`config.mk`:
```
export PLATFORM = asap7
export DESIGN_NAME = csi2_raw10_unpacker_flat
export DESIGN_NICKNAME = d
export VERILOG_FILES = /design/src/rtl/csi2_raw10_unpacker_if.sv /design/src/rtl/csi2_raw10_unpacker.sv /design/src/flat_wrapper.sv
export SDC_FILE = /design/constraint.sdc
export NUM_CORES = 1
export LEC_CHECK = 0
export ABC_CLOCK_PERIOD_IN_PS = 1167
export BUFFER_PORTS_ARGS = -buffer_cell BUFx2_ASAP7_75t_R
export CAP_MARGIN = 15
export CELL_PAD_IN_SITES_DETAIL_PLACEMENT = 1
export CELL_PAD_IN_SITES_GLOBAL_PLACEMENT = 2
export CORE_ASPECT_RATIO = 0.8
export CORE_UTILIZATION = 38
export CORNER = WC
export CTS_CLUSTER_DIAMETER = 15
export DETAILED_ROUTE_END_ITERATION = 10
export HOLD_SLACK_MARGIN = 8.0
export PLACE_DENSITY = 0.79
export SLEW_MARGIN = 10
export SYNTH_ARGS = -nofsm -noshare
export SYNTH_HDL_FRONTEND = slang
export SYNTH_SLANG_ARGS = --single-unit
```
`constraint.sdc`:
```
# times in ps, capacitances in fF
create_clock -name i_clock -period 1167 [get_ports i_clock]
set_clock_uncertainty 15 [all_clocks]
set_input_delay 116.7 -clock i_clock [delete_from_list [all_inputs] [get_ports i_clock]]
set_output_delay 116.7 -clock i_clock [all_outputs]
set_load 0.5 [all_outputs]
```
`src/rtl/csi2_raw10_unpacker_if.sv`:
```
// csi2_raw10_unpacker_if: receiver image-word inputs and unpacked pixel-group outputs
interface csi2_raw10_unpacker_if #(
    parameter int X_WIDTH = 12,
    parameter int Y_WIDTH = 12
);
    logic [3:0][7:0]     image_data;
    logic [5:0]          image_data_type;
    logic                image_data_enable;
    logic                frame_start;
    logic                frame_end;
    logic                line_start;
    logic                line_end;
    logic [3:0][9:0]     pixel;
    logic                pixel_enable;
    logic [X_WIDTH-1:0]  pixel_x;
    logic [Y_WIDTH-1:0]  pixel_y;
    logic                frame_done;
    logic                line_error;
    logic [2:0]          residual;
    modport master (
        output image_data, image_data_type, image_data_enable,
        output frame_start, frame_end, line_start, line_end,
        input  pixel, pixel_enable, pixel_x, pixel_y, frame_done, line_error, residual
    );
    modport slave (
        input  image_data, image_data_type, image_data_enable,
        input  frame_start, frame_end, line_start, line_end,
        output pixel, pixel_enable, pixel_x, pixel_y, frame_done, line_error, residual
    );
endinterface

```
`src/rtl/csi2_raw10_unpacker.sv`:
```
// csi2_raw10_unpacker: unpacks CSI-2 RAW10 (5 bytes -> 4 pixels) from 4-byte words,
// tracking x/y coordinates and reporting lines that end with leftover bytes.
module csi2_raw10_unpacker #(
    parameter int X_WIDTH = 12,
    parameter int Y_WIDTH = 12
) (
    input  logic                  i_clock,
    input  logic                  i_reset,
    csi2_raw10_unpacker_if.slave  i_bus
);
    logic [7:0]         r_buf [8];
    logic [3:0]         r_cnt;
    logic [X_WIDTH-1:0] r_x;
    logic [Y_WIDTH-1:0] r_y;
    logic               r_fs_q, r_fe_q, r_ls_q, r_le_q;
    logic [3:0][9:0]    r_pixel;
    logic               r_pixel_enable;
    logic [X_WIDTH-1:0] r_pixel_x;
    logic [Y_WIDTH-1:0] r_pixel_y;
    logic               r_frame_done;
    logic               r_line_error;
    logic [2:0]         r_residual;
    logic               w_fs, w_fe, w_ls, w_le;
    logic               w_acc, w_emit, w_lerr;
    logic [3:0]         w_avail;
    logic [7:0]         w_ext  [8];
    logic [7:0]         w_next [8];
    logic [3:0][9:0]    w_pix;
    assign w_fs    = i_bus.frame_start & ~r_fs_q;
    assign w_fe    = i_bus.frame_end   & ~r_fe_q;
    assign w_ls    = i_bus.line_start  & ~r_ls_q;
    assign w_le    = i_bus.line_end    & ~r_le_q;
    assign w_acc   = i_bus.image_data_enable && i_bus.image_data_type == 6'h2B && !(w_fs || w_fe || w_ls || w_le);
    assign w_avail = r_cnt + 4'd4;
    assign w_emit  = w_acc && w_avail >= 4'd5;
    assign w_lerr  = w_le && !w_fs && !w_ls && r_cnt != 4'd0;
    // New word lands right after the bytes already buffered; the count never exceeds 4 here.
    always_comb begin
        for (int i = 0; i < 8; i++) begin
            w_ext[i] = r_buf[i];
            for (int j = 0; j < 4; j++)
                if (r_cnt + 4'(j) == 4'(i)) w_ext[i] = i_bus.image_data[j];
        end
        for (int i = 0; i < 8; i++)
            w_next[i] = w_emit ? ((i < 3) ? w_ext[(i + 5) % 8] : 8'h0) : w_ext[i];
        for (int k = 0; k < 4; k++)
            w_pix[k] = {w_ext[k], w_ext[4][2*k +: 2]};
    end
    always_ff @(posedge i_clock or posedge i_reset) begin
        if (i_reset) begin
            r_buf          <= '{default: 8'h0};
            r_cnt          <= '0;
            r_x            <= '0;
            r_y            <= '0;
            {r_fs_q, r_fe_q, r_ls_q, r_le_q} <= '0;
            r_pixel        <= '0;
            r_pixel_enable <= 1'b0;
            r_pixel_x      <= '0;
            r_pixel_y      <= '0;
            r_frame_done   <= 1'b0;
            r_line_error   <= 1'b0;
            r_residual     <= '0;
        end else begin
            {r_fs_q, r_fe_q, r_ls_q, r_le_q} <= {i_bus.frame_start, i_bus.frame_end, i_bus.line_start, i_bus.line_end};
            r_pixel_enable <= w_emit;
            r_frame_done   <= w_fe;
            r_line_error   <= w_lerr;
            r_residual     <= w_lerr ? r_cnt[2:0] : 3'd0;
            if (w_emit) begin
                r_pixel   <= w_pix;
                r_pixel_x <= r_x;
                r_pixel_y <= r_y;
            end
            if (w_fs) begin
                r_y   <= '0;
                r_x   <= '0;
                r_cnt <= '0;
            end else if (w_ls) begin
                r_x   <= '0;
                r_cnt <= '0;
            end else if (w_le) begin
                r_y   <= r_y + Y_WIDTH'(1);
                r_x   <= '0;
                r_cnt <= '0;
            end else if (w_acc) begin
                r_buf <= w_next;
                r_cnt <= w_emit ? w_avail - 4'd5 : w_avail;
                if (w_emit) r_x <= r_x + X_WIDTH'(4);
            end
        end
    end
    assign i_bus.pixel        = r_pixel;
    assign i_bus.pixel_enable = r_pixel_enable;
    assign i_bus.pixel_x      = r_pixel_x;
    assign i_bus.pixel_y      = r_pixel_y;
    assign i_bus.frame_done   = r_frame_done;
    assign i_bus.line_error   = r_line_error;
    assign i_bus.residual     = r_residual;
endmodule

```
`src/flat_wrapper.sv`:
```
// flat-port wrapper written by rule: the top's interface ports become plain ports
module csi2_raw10_unpacker_flat 
#(
    parameter int X_WIDTH = 12,
    parameter int Y_WIDTH = 12
)
  (i_clock, i_reset, i_bus_image_data, i_bus_image_data_type, i_bus_image_data_enable, i_bus_frame_start, i_bus_frame_end, i_bus_line_start, i_bus_line_end, i_bus_pixel, i_bus_pixel_enable, i_bus_pixel_x, i_bus_pixel_y, i_bus_frame_done, i_bus_line_error, i_bus_residual);
  csi2_raw10_unpacker_if #(.X_WIDTH(X_WIDTH), .Y_WIDTH(Y_WIDTH)) i_bus_i ();
  input  logic i_clock;
  input  logic i_reset;
  input wire logic [$bits(i_bus_i.image_data)-1:0] i_bus_image_data;
  input wire logic [$bits(i_bus_i.image_data_type)-1:0] i_bus_image_data_type;
  input wire logic [$bits(i_bus_i.image_data_enable)-1:0] i_bus_image_data_enable;
  input wire logic [$bits(i_bus_i.frame_start)-1:0] i_bus_frame_start;
  input wire logic [$bits(i_bus_i.frame_end)-1:0] i_bus_frame_end;
  input wire logic [$bits(i_bus_i.line_start)-1:0] i_bus_line_start;
  input wire logic [$bits(i_bus_i.line_end)-1:0] i_bus_line_end;
  output wire logic [$bits(i_bus_i.pixel)-1:0] i_bus_pixel;
  output wire logic [$bits(i_bus_i.pixel_enable)-1:0] i_bus_pixel_enable;
  output wire logic [$bits(i_bus_i.pixel_x)-1:0] i_bus_pixel_x;
  output wire logic [$bits(i_bus_i.pixel_y)-1:0] i_bus_pixel_y;
  output wire logic [$bits(i_bus_i.frame_done)-1:0] i_bus_frame_done;
  output wire logic [$bits(i_bus_i.line_error)-1:0] i_bus_line_error;
  output wire logic [$bits(i_bus_i.residual)-1:0] i_bus_residual;
  assign i_bus_i.image_data = i_bus_image_data;
  assign i_bus_i.image_data_type = i_bus_image_data_type;
  assign i_bus_i.image_data_enable = i_bus_image_data_enable;
  assign i_bus_i.frame_start = i_bus_frame_start;
  assign i_bus_i.frame_end = i_bus_frame_end;
  assign i_bus_i.line_start = i_bus_line_start;
  assign i_bus_i.line_end = i_bus_line_end;
  assign i_bus_pixel = i_bus_i.pixel;
  assign i_bus_pixel_enable = i_bus_i.pixel_enable;
  assign i_bus_pixel_x = i_bus_i.pixel_x;
  assign i_bus_pixel_y = i_bus_i.pixel_y;
  assign i_bus_frame_done = i_bus_i.frame_done;
  assign i_bus_line_error = i_bus_i.line_error;
  assign i_bus_residual = i_bus_i.residual;
  csi2_raw10_unpacker #(.X_WIDTH(X_WIDTH), .Y_WIDTH(Y_WIDTH)) u_core (.i_clock(i_clock), .i_reset(i_reset), .i_bus(i_bus_i));
endmodule
```
==> metrics.yaml, run 1 <==
clocking:
  clk_latency_ps: 116
  htreeDepth: 4
  cts.sinks: 162
  cts_inserted_buffers: 17
  ctsRootBufferMaster: "BUFx8"
  clk_pin_slew_ps: 19
  clockBufferDepth: 2
  cts_tree: "done"
  post_cts_resized: 0
pwr:
  power_density_nw_per_um2: 1540
  internal-power_mw: 0.191
  finalPower_mw: 0.267
  netSwitchingFraction: 0.279
  netSwitchingPower_mw: 0.0745
  ir_drop_mv: 0.809
  p_leak_nw: 2050
  seqPwrFrac: 0.324
  p_clk_frac: 0.573
  power.share.combinational: 0.104
floorplan:
  die_h_um: 19.9
  initial_core_util: 0.384
  std_cell_rows: 66
  die_area_um2: 487
  core_area_um2: 398
  dieWidth_um: 24.4
  io_pins: 115
run:
  drv_cap: 0
logic_synthesis:
  yosys.area.top_type: "DFFASRHQNx1"
  ys_types: 45
  yosysTopAreaCellShare: 0.402
  async_reset_ff_frac: 1.00
  yosysSeqAreaShare: 0.402
  synth_ff_type: "DFFASRHQNx1"
  yosys_register_bits: 162
  syn-instance-count: 1129
  yosysWarnings: 1
  yosys-top-cells-area: "DFFASRHQNx1 (40%), OA21x2 (7.0%), AO21x1 (5.4%)"
  netlist_area_um2: 153
  avgSynthCellArea_um2: 0.135
setup_path:
  cp-start-kind: "flop"
  crit_path_max_fanout: 24
  path_class: "reg2reg"
  r2r_slack_ps: 381
  arrival_ps: 873
  worstPathRequired_ps: 1254
  reg2regPathDepth: 7
  crit_path_end_kind: "flop"
layout:
  post-route-util: 0.435
  drive_gt1_frac: 0.328
  final_cell_mix: "DFFASRHQNx1 (162), TIEHIx1 (162), INVx1 (134)"
  area_growth_pct: 13.4
  antenna-diode-count: 0
  nets: 1397
global_routing:
  grt_pass1_wl_um: 6850
  track_usage: 0.118
  grt_pass1_vias: 11300
  overflow: 0
  grt_max_degree: 59
timing:
  worstMarginPinSlew_ps: 261
  finalCritPeriodShare: 0.674
  hold_viol_final: 0
  setup_viol: 0
  fmax_mhz: 1270
  period_needed_ps: 786
  final_max_slew_viol_count: 0
  finalSetupTns_ps: 0
  slew-limit-headroom: 0.185
  rsz0062_at_grt: "false"
detailed_routing:
  wl_per_cell_um: 3.16
  ant_nets: 0
  first_iter_violations: 373
  drc: 0
  dr_total_vias: 12700
  routed_wirelength_um: 4730
  drtPass1Iterations: 4
  vias_per_cell: 8.48
placement:
  hpwlAfterDp_um: 3200
  gp_congestion: 0.611
  io_buffers: 112
worst_hold_path:
  hold_class: "in2reg"
  holdPathStages: 2
run_status:
  status: "finished, final reports clean"
[per-stage QoR]
step                std cells  hold slack [ps]  worst slack (ps)  instance area (um^2)
floorplan                1291             64.7               258                   160
global placement         1461             68.0               412                   166
detailed placement       1461             67.9               394                   166
CTS                      1497             11.0               386                   173
global route             1497             9.64               352                   173
finish                   1497             16.3               381                   173
[final cells by class]
type | instances | area, um^2
Fill cell | 2578 | 225
Multi-Input combinational cell | 736 | 77.7
Timing Repair Buffer | 133 | 9.89
Sequential cell | 162 | 61.4
Clock inverter | 5 | 0.437
Clock buffer | 27 | 6.79
Tap cell | 132 | 3.85
Inverter | 138 | 6.12
Tie cell | 164 | 7.17
[layer usage]
metal / GRT usage / wire (um)
M2: 0.292 / 1880
M3: 0.218 / 2130
M4: 0.0463 / 595
M5: 0.0220 / 111
M6: 0.00143 / 5
M7: 0.000822 / 3
[power groups by stage]
stage | clock, mW | sequential [mW] | combinational [mW]
finish | 0.153 | 0.0866 | 0.0277
floorplan | 0 | 0.0881 | 0.0190
global placement | 0 | 0.0882 | 0.0271
CTS | 0.155 | 0.0865 | 0.0274
detailed placement | 0 | 0.0881 | 0.0272
global route | 0.159 | 0.0867 | 0.0291
[cells by family after synthesis]
kind of cell | Yosys count | synth area share
xor+xnor | 6 | 0.00629
simple gates | 341 | 0.205
other cells | 2 | 0.000572
buf+inv | 229 | 0.0898
flops | 162 | 0.402
compound gates | 389 | 0.297
[final timing paths]
check | to | start
max reg2reg | u_core.i_bus.pixel_y[6] | u_core.r_cnt[3]
max in group asynchronous | u_core.i_bus.pixel[10] | i_reset
min in group asynchronous | u_core.i_bus.pixel_x[8] | i_reset
min | u_core.r_fe_q | i_bus_frame_end
max | u_core.i_bus.pixel_y[6] | u_core.r_cnt[3]
min reg2reg | u_core.r_buf[35] | u_core.r_buf[35]
[critical path, stage by stage, from the launching register on]
cell,delay (ps)
DFFASRHQNx1,178
NOR2x1,90
OR2x2,74
OR4x2,133
INVx2,116
BUFx2,98
NAND2x1,23
OA21x2,30
[sequential cells by signal, summed over array words and instances, names as in the netlist, 3 cells and up]
name                   cells
u_core.i_bus.pixel_x      10
u_core.r_buf              64
u_core.r_cnt               4
u_core.i_bus.pixel        40
u_core.i_bus.pixel_y      12
u_core.r_y                12
u_core.r_x                10
u_core.i_bus.residual      3
[synth_stat cells, drive strengths merged (24+ instances only)]
cell type / instances
AO32: 42
AND2: 72
NOR2: 24
DFFASRHQN: 162
NAND2: 70
AO21: 94
OR2: 27
BUF: 91
INV: 138
OA21: 105
OR3: 67
AND3: 28
[repair_timing]
action / in CTS / in global routing
hold endpoints to repair: 4 / 0
hold buffers: 4 / 0
setup endpoints to repair: 0 / 0
setup buffers: 0 / 0
(Power assumes the default switching activity.)
==> run 2, diff against run 1 <==
ABC_CLOCK_PERIOD_IN_PS = 690   (was 1167)
CORE_UTILIZATION = 36   (was 38)
clock period = 690 ps   (was 1167 ps; I/O delays follow)
==> run 2 against run 1 <==
Flip-flop and latch count is the same. Utilization shrank 1.2 points. Die area increased by 5.0%. Via count grew 1.6%. Global-route usage decreased by 0.37 points. Worst hold slack better by 4.3 ps. Critical endpoint is now u_core.r_buf[21].
==> metrics.yaml, run 2 (same netlist as run 1, synthesis figures left out) <==
run_status:
  status: "finished, final reports clean"
layout:
  final_cell_mix: "DFFASRHQNx1 (162), TIEHIx1 (162), BUFx2 (144)"
  fillers: 2650  # +2.8%
  nets: 1424  # +1.9%
  largest_reg_flops: 64  # unchanged
  drive_gt1_frac: 0.341  # +0.0130
  antenna-diode-count: 0  # unchanged
  regMostFlops: "u_core.r_buf"
  area_growth_pct: 15.2
clocking:
  cts_tree: "done"
  ctsRootBufferMaster: "BUFx8"
  htreeDepth: 4  # unchanged
  cts_inserted_buffers: 17  # unchanged
  post-cts-setup-buffer-count: 0  # unchanged
  clk_latency_ps: 117  # +2 ps
  holdBufCountCts: 14  # +10
  cts.sinks: 162  # unchanged
  post_cts_resized: 0  # unchanged
  clockBufferDepth: 2  # unchanged
  clk_pin_slew_ps: 20  # about the same
global_routing:
  track_usage: 0.114  # -0.00365
  grt_pass1_wl_um: 7000  # +2.1%
  grt_pass1_vias: 11400  # +0.78%
  grt_max_degree: 70  # +19%
  overflow: 0  # unchanged
setup_path:
  crit_path_end_kind: "flop"
  crit_chain: "BUFx3, AND2x4, BUFx3, AND2x2, OA22x2, AO32x1, AO22x1"
  worstSetupStartpoint: "u_core.r_cnt[3]"
  r2r_start: "u_core.r_cnt[3]"
  critPathMostFrequentCell: "BUFx3"
  worstPathRequired_ps: 755  # -498 ps
  crit_path_max_fanout: 38  # +58%
  cpPeakStageDelay_ps: 110  # -68 ps
  critPathSlowestCell: "DFFASRHQNx1"
  cp-start-kind: "flop"
  path_class: "reg2reg"
  arrival_ps: 661  # -212 ps
placement:
  io_buffers: 112  # unchanged
  dpl_worst_slack_ps: 112  # -283 ps
  hpwlAfterDp_um: 3300  # +3.1%
  gp_congestion: 0.611  # about the same
floorplan:
  io_pins: 115  # unchanged
  dieWidth_um: 25.0  # +2.5%
  die_h_um: 20.4  # +2.5%
  core_area_um2: 416  # +4.5%
  initial_core_util: 0.367  # -0.0164
  die_area_um2: 512  # +5.0%
  std_cell_rows: 67  # +1.5%
detailed_routing:
  drc: 0  # unchanged
  dr_total_vias: 12900  # +1.6%
  drtPass1Iterations: 5  # +1
  first_iter_violations: 418  # +12%
  wirelength_m2_um: 1940  # +3.0%
  wl_per_cell_um: 3.15  # -0.39%
  vias_per_cell: 8.45  # -0.29%
  detailroute.wirelength.m3_um: 2100  # -1.4%
  wl_m4_um: 637  # +7.1%
  routed_wirelength_um: 4800  # +1.5%
  top_layer: "M6"
  ant_nets: 0  # unchanged
timing:
  slew-limit-headroom: 0.305  # +0.120
  worstMarginPinSlew_ps: 222  # -38.3 ps
  final_max_slew_viol_count: 0  # unchanged
  period_needed_ps: 596  # -191 ps
  rsz0062_at_grt: "false"
  hold_viol_final: 0  # unchanged
  finalCritPeriodShare: 0.863  # +0.190
  setup_slack_ps: 94.3  # -286 ps
  setup_viol: 0  # unchanged
  finalSetupTns_ps: 0  # unchanged
  fmax_mhz: 1680  # +32%
run:
  drv_cap: 0  # unchanged
worst_hold_path:
  hold_start: "i_bus_frame_end"
  hold_class: "in2reg"
pwr:
  ir_drop_mv: 1.78  # +120%
  p_leak_nw: 2120  # +3.7%
  power_density_nw_per_um2: 2590  # +68%
-- run 2: cell count changes in the layout (fill, tap and decap cells not counted), moves of 2 or more --
cell and delta:
BUFx2 +14, BUFx3 +3, BUFx6f +6, BUFx5 +2
BUFx8 +3
-- run 2: cell type report --
type | instances | area [um^2] | share of cell area
Timing Repair Buffer | 160 | 12.4 | 0.0705
Tie cell | 164 | 7.17 | 0.0407
Clock buffer | 27 | 6.97 | 0.0396
Inverter | 138 | 6.15 | 0.0349
Tap cell | 134 | 3.91 | 0.0222
Multi-Input combinational cell | 736 | 77.7 | 0.441
Clock inverter | 5 | 0.423 | 0.00240
Sequential cell | 162 | 61.4 | 0.349
-- run 2: worst paths after layout --
check	to	slack (ps)	cells after the start
worst min-delay path	u_core.r_fe_q	21	4
min in group asynchronous	u_core.i_bus.pixel_x[3]	22	4
worst min register to register	u_core.r_buf[35]	68	1
worst max-delay path	u_core.r_buf[21]	94	7
worst max register to register	u_core.r_buf[21]	94	7
max in group asynchronous	u_core.i_bus.pixel_x[5]	458	5
-- run 2: worst max-delay path: cells and delay by family (launching register included) --
family                 cells  cell delay, ps
AOI/OAI and AO/OA          3             119
buffers and inverters      2             185
and+or+nand+nor            2             118
DFF                        1             110
-- run 2: layer usage --
metal | up-vias | track usage
M1 | 4365 | -
M2 | 7385 | 0.292
M3 | 1014 | 0.205
M4 | 132 | 0.0433
M5 | 4 | 0.0224
M6 | 0 | 0
M7 | - | 0
-- run 2: report_power, final --
| part | internal [mW] | switching, mW |
|---|---|---|
| logic | 0.0176 | 0.0280 |
| registers | 0.141 | 0.00462 |
| clock network | 0.169 | 0.0946 |
-- run 2: metrics by stage --
step                utilization  hold slack, ps  area, um^2  std cells  total power [mW]
floorplan                     -            35.1         160       1291             0.180
global placement          0.403            63.1         168       1480             0.194
detailed placement        0.403            63.6         168       1480             0.195
CTS                       0.423            15.7         176       1526             0.460
global route              0.423            15.8         176       1526             0.471
finish                    0.423            20.7         176       1526             0.457
==> run 3, diff against run 2 <==
ABC_CLOCK_PERIOD_IN_PS = 700   (was 690)
CORE_UTILIZATION = 38   (was 36)
CTS_CLUSTER_SIZE = 12   (was unset)
clock period = 700 ps   (was 690 ps; I/O delays follow)
==> run 3 against run 2 <==
Fmax fell by 1.3%. Worst hold slack improved by 2.2 ps. Die area fell by 4.8%. Sequential share of layout area barely moved. Global-route usage rose by 0.34 points. Register-to-register slack improved by 2 ps. First-iteration DRC count fell by 9.6%. Critical endpoint is now u_core.r_buf[60]. Largest power group unchanged.
==> metrics.yaml, run 3 (same netlist as run 1, synthesis figures left out) <==
run_status:
  status: "finished, final reports clean"
detailed_routing:
  ant_nets: 0  # unchanged
  vias_per_cell: 8.40  # -0.68%
  first_iter_violations: 378  # -9.6%
  top_layer: "M6"
  routed_wirelength_um: 4730  # -1.6%
  wirelength_m2_um: 1890  # -2.5%
  dr_total_vias: 12800  # -0.81%
  wl_per_cell_um: 3.10  # -1.5%
  wl_m4_um: 587  # -7.8%
  detailroute.wirelength.m3_um: 2130  # +1.1%
  drtPass1Iterations: 4  # -1
  drc: 0  # unchanged
setup_path:
  path_class: "reg2reg"
  r2r_end: "u_core.r_buf[60]"
  r2r_slack_ps: 96  # +2 ps
  crit_chain: "BUFx6f, INVx2, BUFx2, NAND2x1, OR3x1, AO32x1, AO221x1"
  cpPeakStageDelay_ps: 119  # +9 ps
  critPathSlowestCell: "DFFASRHQNx1"
  cp-start-kind: "flop"
  arrival_ps: 669  # +8 ps
  reg2regPathDepth: 7  # unchanged
  worstPathRequired_ps: 765  # +10 ps
  r2r_start: "u_core.r_cnt[2]"
  crit_path_end_kind: "flop"
  crit_path_max_fanout: 41  # +7.9%
run:
  drv_cap: 0  # unchanged
timing:
  period_needed_ps: 604  # +8.13 ps
  hold_viol_final: 0  # unchanged
  finalSetupTns_ps: 0  # unchanged
  setup_viol: 0  # unchanged
  slew-limit-headroom: 0.266  # -0.0384
  worstMarginPinSlew_ps: 235  # +12.3 ps
  finalCritPeriodShare: 0.863  # about the same
  rsz0062_at_grt: "false"
  fmax_mhz: 1660  # -1.3%
  final_max_slew_viol_count: 0  # unchanged
clocking:
  cts_tree: "done"
  cts_inserted_buffers: 17  # unchanged
  post_cts_resized: 0  # unchanged
  clockBufferDepth: 2  # unchanged
  cts.sinks: 162  # unchanged
  htreeDepth: 4  # unchanged
  post-cts-setup-buffer-count: 0  # unchanged
  clk_latency_ps: 117  # about the same
  holdBufCountCts: 13  # -1
  ctsRootBufferMaster: "BUFx8"
  clk_pin_slew_ps: 20  # about the same
layout:
  final_cell_mix: "DFFASRHQNx1 (162), TIEHIx1 (162), BUFx2 (146)"
  post-route-util: 0.443  # +0.0193
  largest_reg_flops: 64  # unchanged
  final_cell_area_um2: 176  # about the same
  area_growth_pct: 15.3  # about the same
  antenna-diode-count: 0  # unchanged
  fillers: 2561  # -3.4%
  drive_gt1_frac: 0.341  # unchanged
  regMostFlops: "u_core.r_buf"
  nets: 1425  # +0.070%
placement:
  io_buffers: 112  # unchanged
  hpwlAfterDp_um: 3220  # -2.4%
  placed_area_um2: 167  # -0.16%
  gp_congestion: 0.617  # +1.0%
floorplan:
  std_cell_rows: 66  # -1.5%
  die_area_um2: 487  # -4.8%
  initial_core_util: 0.384  # +0.0164
  die_h_um: 19.9  # -2.4%
  dieWidth_um: 24.4  # -2.5%
  core_area_um2: 398  # -4.3%
  io_pins: 115  # unchanged
pwr:
  p_clk_frac: 0.562  # -0.014
  p_leak_nw: 2120  # about the same
  netSwitchingPower_mw: 0.125  # -1.4%
  netSwitchingFraction: 0.286  # +0.00804
  internal-power_mw: 0.310  # -5.3%
  seqPwrFrac: 0.329  # +0.009
  power_density_nw_per_um2: 2480  # -4.3%
  ir_drop_mv: 1.30  # -27%
  power.share.combinational: 0.109  # +0.006
worst_hold_path:
  worstHoldEndpoint: "u_core.r_fe_q"
  hold_start: "i_bus_frame_end"
  hold_class: "in2reg"
  holdPathStages: 4  # unchanged
global_routing:
  grt_pass1_wl_um: 6830  # -2.4%
  grt_pass1_vias: 11100  # -2.6%
  overflow: 0  # unchanged
  grt_max_degree: 93  # +33%
  track_usage: 0.118  # +0.00339
## run 3: cell types whose count changed in the layout (fill, tap and decap cells not counted)
cell and change:
BUFx8 -3, BUFx2 +2, BUFx24 +2, INVx3 +2
BUFx10 -1, BUFx3 -1, BUFx5 -1
## run 3: how the worst max path moves through the flow
stage	from	to
global route	u_core.r_cnt[2]	u_core.r_buf[44]
floorplan	u_core.r_y[2]	u_core.r_y[11]
global placement	u_core.r_cnt[2]	u_core.r_buf[45]
detailed placement	u_core.r_cnt[2]	u_core.r_buf[62]
CTS	u_core.r_cnt[1]	u_core.i_bus.pixel_y[3]
finish	u_core.r_cnt[2]	u_core.r_buf[60]
## run 3: layer usage
metal	track usage	vias to the layer above
M5	0.0231	2
M4	0.0426	121
M1	-	4366
M7	0	-
M2	0.295	7366
M3	0.217	940
M6	0	0
## run 3: metrics by stage
step	power [mW]	cells	worst slack, ps	hold WS (ps)
4_1_cts	0.438	1520	118	16.7
6_report	0.438	1524	96.2	22.9
3_5_place_dp	0.191	1476	119	64.4
2_1_floorplan	0.177	1291	218	36.1
3_3_place_gp	0.191	1476	122	64.1
5_1_grt	0.450	1524	91.1	17.4
## run 3: final cells by class
class	count	area, um^2	share of cell area
clock inverters	7	0.569	0.00323
clock buffers	24	6.31	0.0358
well taps	132	3.85	0.0218
tie cells	164	7.17	0.0407
inverters	138	6.15	0.0349
multi-input cells	736	77.7	0.441
flip-flops and latches	162	61.4	0.348
repair buffers	161	13.2	0.0747
## run 3: power by group through the flow
stage	Clock, mW	Sequential [mW]	Combinational [mW]
6_report	0.246	0.144	0.0477
5_1_grt	0.256	0.144	0.0499
4_1_cts	0.248	0.144	0.0457
3_5_place_dp	0	0.147	0.0448
3_3_place_gp	0	0.147	0.0443
2_1_floorplan	0	0.146	0.0307
## run 3: worst max-delay path: cells and delay by family (launching register included)
kind / cells / cell delay, ps
AND/OR/NAND/NOR: 2 / 146
buffers and inverters: 3 / 183
AO/OA/AOI/OAI: 2 / 85
flip-flops: 1 / 119
